--- config.mk ---
export PLATFORM = ihp-sg13g2
export DESIGN_NAME = pc_sequencer
export DESIGN_NICKNAME = d
export VERILOG_FILES = /design/src/rtl/pc_sequencer.sv
export SDC_FILE = /design/constraint.sdc
export NUM_CORES = 1
export LEC_CHECK = 0
export ABC_CLOCK_PERIOD_IN_PS = 4300
export BUFFER_PORTS_ARGS = -buffer_cell sg13g2_buf_4
export CAP_MARGIN = 0
export CORE_ASPECT_RATIO = 1.1
export CORE_UTILIZATION = 52
export CTS_CLUSTER_SIZE = 7
export DETAILED_ROUTE_END_ITERATION = 6
export HOLD_SLACK_MARGIN = 0.03
export PLACE_DENSITY = 0.85
export SLEW_MARGIN = 20
export SYNTH_ARGS = -nofsm -noshare
export SYNTH_HDL_FRONTEND = slang
export SYNTH_SLANG_ARGS = --single-unit
--- constraint.sdc ---
create_clock -name clk -period 4.3 [get_ports clk]
set_clock_uncertainty 0.05 [all_clocks]
set_input_delay 0.215 -clock clk [delete_from_list [all_inputs] [get_ports clk]]
set_output_delay 0.215 -clock clk [all_outputs]
set_load 0.005 [all_outputs]
--- src/rtl/pc_sequencer.sv ---
// Fetch-side PC sequencer: sequential fetch, taken-branch redirect with a one-cycle flush, halt.
// Optional macro PC_SEQ_BR_STATS_EN enables the saturating taken-branch counter on taken_cnt.
module pc_sequencer #(
   parameter int unsigned                PC_WIDTH = 32,
   parameter logic [PC_WIDTH-1:0]        RESET_PC = '0,
   parameter int unsigned                PC_INC   = 1
) (
   input  logic                clk,
   input  logic                rst,
   input  logic                stall,
   input  logic                halt,
   input  logic                br_valid,
   input  logic                isBranch,
   input  logic [PC_WIDTH-1:0] br_target,
   output logic [PC_WIDTH-1:0] pc,
   output logic                pc_valid,
   output logic                flush,
   output logic [1:0]          state_o,
   output logic [31:0]         taken_cnt
);

   typedef enum logic [1:0] {
      IDLE  = 2'b00,
      RUN   = 2'b01,
      FLUSH = 2'b10,
      HALT  = 2'b11
   } state_t;

   localparam logic [PC_WIDTH-1:0] INC = PC_WIDTH'(PC_INC);

   state_t state;
   logic   take;

   // A branch is taken only from RUN when neither halt nor stall has priority.
   assign take    = (state == RUN) && !halt && !stall && br_valid && isBranch;
   assign state_o = state;

   always_ff @(posedge clk) begin
      if (!rst) begin
         state    <= IDLE;
         pc       <= RESET_PC;
         pc_valid <= 1'b0;
         flush    <= 1'b0;
      end else begin
         case (state)
            IDLE: begin
               state    <= RUN;
               pc_valid <= 1'b1;
               flush    <= 1'b0;
            end
            RUN: begin
               if (halt) begin
                  state    <= HALT;
                  pc_valid <= 1'b0;
                  flush    <= 1'b0;
               end else if (stall) begin
                  state    <= RUN;
               end else if (take) begin
                  state    <= FLUSH;
                  pc       <= br_target;
                  pc_valid <= 1'b0;
                  flush    <= 1'b1;
               end else begin
                  state    <= RUN;
                  pc       <= pc + INC;
                  pc_valid <= 1'b1;
                  flush    <= 1'b0;
               end
            end
            FLUSH: begin
               // The target is fetched now, so pc is not advanced on this edge.
               state    <= RUN;
               pc_valid <= 1'b1;
               flush    <= 1'b0;
            end
            default: begin
               state    <= HALT;
               pc_valid <= 1'b0;
               flush    <= 1'b0;
            end
         endcase
      end
   end

`ifdef PC_SEQ_BR_STATS_EN
   always_ff @(posedge clk) begin
      if (!rst) begin
         taken_cnt <= '0;
      end else if (take && (taken_cnt != 32'hFFFF_FFFF)) begin
         taken_cnt <= taken_cnt + 32'd1;
      end
   end
`else
   assign taken_cnt = '0;
`endif

endmodule
After elaboration in Yosys (flattened, before gate mapping)
Index checks and enable logic that the tools add are counted.

cells by class
  add/sub/neg operators = 1
  multiply operators = 0
  divide/modulo/power cells = 0
  magnitude comparators = 0
  eq/ne operators = 3
  shift operators = 0
  muxes and demuxes = 10
  bitwise logic cells = 4
  reduce and logical (&&, ||, !) cells = 10

operators with widths
  operator                                        count
  adder 32 x 1 -> 32 bit (second input constant)  1
  two-way mux 32 bit                              1
  two-way mux 2 bit                               3
  logical AND 1 bit                               4
  two-way mux 1 bit                               4
  NOT 1 bit                                       4
  case mux 2 bit (2 select lines)                 1
  != test 3 bit (second input constant)           1
  AND reduction 3 bit                             1
  OR reduction 3 bit                              1
  == test 2 x 1 -> 1 bit (second input constant)  1
  == test 2 bit (second input constant)           1
  logical NOT 1 bit                               2
  logical NOT 2 bit                               1
  case mux 1 bit (2 select lines)                 1
  OR reduction 2 bit                              1

storage, ports and cells
  bits in registers = 36
  latch bits = 0
  RAM bits = 0
  ROM bits = 0
  input port bits = 38
  output and inout bits = 68
  word-level logic and storage cells = 32
  memories kept = 0

Longest topological paths before layout
  depth after elaboration = 9
  depth in mapped cells = 7
  gate-level depth less buffers = 5

Worst setup path after synthesis
No wires, ideal clock.

  path kind = reg2reg
  start point = register pc[0]
  end point = register pc[30]
  setup time = 0.138 ns
  data arrival time = 1.280 ns
  data required time = 4.112 ns
  path slack = 2.832 ns
  cell stages (with the launch flop) = 7
  buffers on the path = 1
  clock period less this slack = 1.468 ns
  cell sequence = dfrbpq_1 > nand3_1 > buf_2 > nor4_2 > nand4_1 > or4_1 > a221oi_1

between the ends
  longest elaborated chain between the ends = 2

RTL lines
  element                 RTL line  RTL
  start, declared         15        output logic [PC_WIDTH-1:0] pc,
  start signal, assigned  60        pc <= br_target;
  start signal, assigned  65        pc <= pc + INC;
  adder 32 x 1 -> 32 bit  65
  two-way mux 32 bit      58        end else if (take) begin

No other way between the ends.
A chain may end at the register's enable or synchronous reset.

Final worst setup path
Ends and elaborated chain as after synthesis.

==> qor.yml <==
metal4_usage_pct: 0.08713
max_stage_delay_ps: 330
gp_congestion: 0.5585
num_vias: 2770
ys_warn_count: 1
port-buffer-count: 73
cts.sinks: 36
p_seq_share_pct: 66.0
cts_setup_buffers: 0
ant_nets: 0
syn_area_mm2: 0.004520
path_clk_slew_ps: 40
dp_hpwl_mm: 9.276
leakagePower_uw: 0.1817
row_count: 25
grt_pass1_wl_mm: 17.99
drive_gt1_share_pct: 18.03
cts_hold_buf: 0
rsz0062_at_grt: "no"
fin_ws_ps: 2470
cts_tree: "built"
status: "finished clean"
power.switching_uw: 131.4
grtUsageTotal_pct: 9.678
power_frac_clock_pct: 23.3
min_path_type: "input port to register"
grt_max_degree: 9
p_comb_share_pct: 10.7
crit_path_top_delay_cell: "nor4_2"
drtPass1Iterations: 5
fp.dieArea_mm2: 0.01645
cp_cell_sequence: "nand3_1 -> buf_1 -> nor4_2 -> nand4_1 -> or4_1 -> a221oi_1"
yosysSeqAreaShare_pct: 39.02
postSynthCellCount: 340
antenna_found_initial: 0
synth_ff_type: "dfrbpq_1"
critPathMaxFanout: 8
worstSkewPairLatency_ps: 230
tritoncts.num_buffers: 9
synth_area_per_cell_um2: 13.29
period_share_pct: 42.57
grt-ovfl-total: 0
setup_violations: 0
die_h_um: 132.8
worstPathRequired_ps: 4330
start_util_pct: 54.15
maxCapViolCount: 0
vias_per_cell: 5.944
cts_root_buf: "buf_4"
fill_cells: 399
dieWidth_um: 123.9
dp_slack_ps: 2510
peakVddDrop_mv: 0.9101
p_per_area_mw_per_mm2: 117.7
final.setup.tns_ps: 0
start_kind: "register"
clock.fmax_mhz: 546.3
cts-htree-levels: 3
maxSlewHeadroom_pct: 81.38
ys_types: 28
tap_cells: 0
internal_power_uw: 577.2
route.detailed.drc: 0
grt_pass1_vias: 2673
n_antenna_cell: 0
drt_first_iter_violations: 199
final_area_mm2: 0.006020
final_hold_viol_count: 0
ys_ff_latch: 36
cts-resized-gates: 0
syn_to_final_growth_pct: 33.20
drv_fanout: 0
use_metal3_pct: 13.83
top_usage_layer: "Metal2"
pin_count: 106
grt_use_metal2_pct: 26.58
clock_path_buffers: 2
critPathCaptureType: "register"
core-area_mm2: 0.008346
layout_min_cycle_time_ps: 1830
swShare_pct: 18.54
worst_pin_slew_ps: 466.8
finalMaxSlewViolations: 0
worstSetupPathType: "register to register"
place_area_mm2: 0.005868
worst_ep_arrival_time_ps: 1860
post_drt_wl_per_cell_um: 24.59
totalWireLength_mm: 11.46
nets: 502
[stage by stage]
stage                     util [%]  hold WS (ps)  instances  power [uW]
after global placement       70.30         265.9        453       545.6
after global routing         72.13         100.9        466       735.9
after CTS                    72.13         106.7        466       709.4
after detailed placement     70.30         270.7        453       546.8
after floorplan                  -         243.1        406       512.2
final                        72.13         115.2        466       708.7
[layer usage]
layer | routed length (um) | up-vias | part of all wire, %
Metal1 | - | 1411 | -
Metal2 | 6046 | 1231 | 53
Metal3 | 4859 | 126 | 42
Metal4 | 549 | 2 | 4.8
Metal5 | 1 | - | 0.0087
[Yosys cell counts (2+ instances only)]
cell type | n | area, um^2
mux2_1 | 2 | 36.29
nand4_1 | 16 | 174.2
dfrbpq_1 | 36 | 1764
nor4_1 | 9 | 97.98
buf_1 | 52 | 377.4
nand2_1 | 24 | 174.2
nor2_1 | 35 | 254.0
and4_1 | 2 | 29.03
o21ai_1 | 42 | 381.0
nand2b_1 | 4 | 36.29
and3_1 | 2 | 25.40
nor3_1 | 11 | 99.79
or2_1 | 3 | 27.22
a221oi_1 | 14 | 203.2
a21oi_1 | 17 | 154.2
inv_1 | 10 | 54.43
nor4_2 | 2 | 43.55
and2_1 | 8 | 72.58
nor2b_1 | 5 | 45.36
nand3_1 | 25 | 226.8
a22oi_1 | 9 | 97.64
a21o_1 | 3 | 38.10
or4_1 | 4 | 58.06
[final cells by class]
type / instances / area [um^2] / share of cell area, %
inverter: 10 / 54.43 / 0.9042
timing repair buffer: 100 / 1256 / 20.86
tie: 68 / 493.5 / 8.198
sequential: 36 / 1764 / 29.29
clock buffer: 9 / 130.6 / 2.170
multi-input combinational: 239 / 2301 / 38.22
clock inverter: 4 / 21.77 / 0.3617
[critical path, delay by kind of cell (launching register included)]
family | cells | cell delay [ps]
simple gates | 4 | 1040
compound gates | 1 | 160
buf+inv | 1 | 190
flops | 1 | 250
[sequential cells by signal, summed over array words and instances, names as in the netlist]
name      flops
state_o       2
pc_valid      1
pc           32
flush         1
[power groups by stage]
stage,Clock [uW],Sequential [uW],Combinational [uW]
final,165,468,75.9
after global routing,184,468,84.2
after CTS,168,468,73.7
after detailed placement,0,473,73.5
after global placement,0,473,72.5
after floorplan,0,472,40.4
[path summary, 6_finish.rpt]
path | from | endpoint | slack (ps) | cells past startpoint
max | pc[0] | pc[30] | 2470 | 6
min | br_target[0] | pc[0] | 120 | 3
max reg2reg | pc[0] | pc[30] | 2470 | 6
min reg2reg | flush | flush | 280 | 2
[placed cells by master (no fill, tap or decap)]
master	Yosys	final
buf_4	0	82
o21ai_1	42	42
dfrbpq_1	36	36
tiehi	1	36
nor2_1	35	35
tielo	1	32
buf_1	52	27
nand3_1	25	25
nand2_1	24	24
a21oi_1	17	17
nand4_1	16	16
inv_1	10	14
a221oi_1	14	14
nor3_1	11	11
nor4_1	9	9
a22oi_1	9	9
and2_1	8	8
nor2b_1	5	5
nand2b_1	4	4
or4_1	4	4
or2_1	3	3
a21o_1	3	3
nor4_2	2	2
and4_1	2	2
mux2_1	2	2
and3_1	2	2
nand3b_1	1	1
or3_1	1	1
[logic make-up (layout without fill, tap and decap cells)]
logic type             Yosys count  after routing  synth area share (%)
AO/OA/AOI/OAI                   85             85                 19.34
buffers and inverters           63            123                 9.756
flip-flops                      36             36                 39.02
multiplexers                     2              2                0.8030
other                            2             68                0.3212
AND/OR/NAND/NOR                152            152                 30.75
Note: power is estimated with default switching activity, not from simulation.
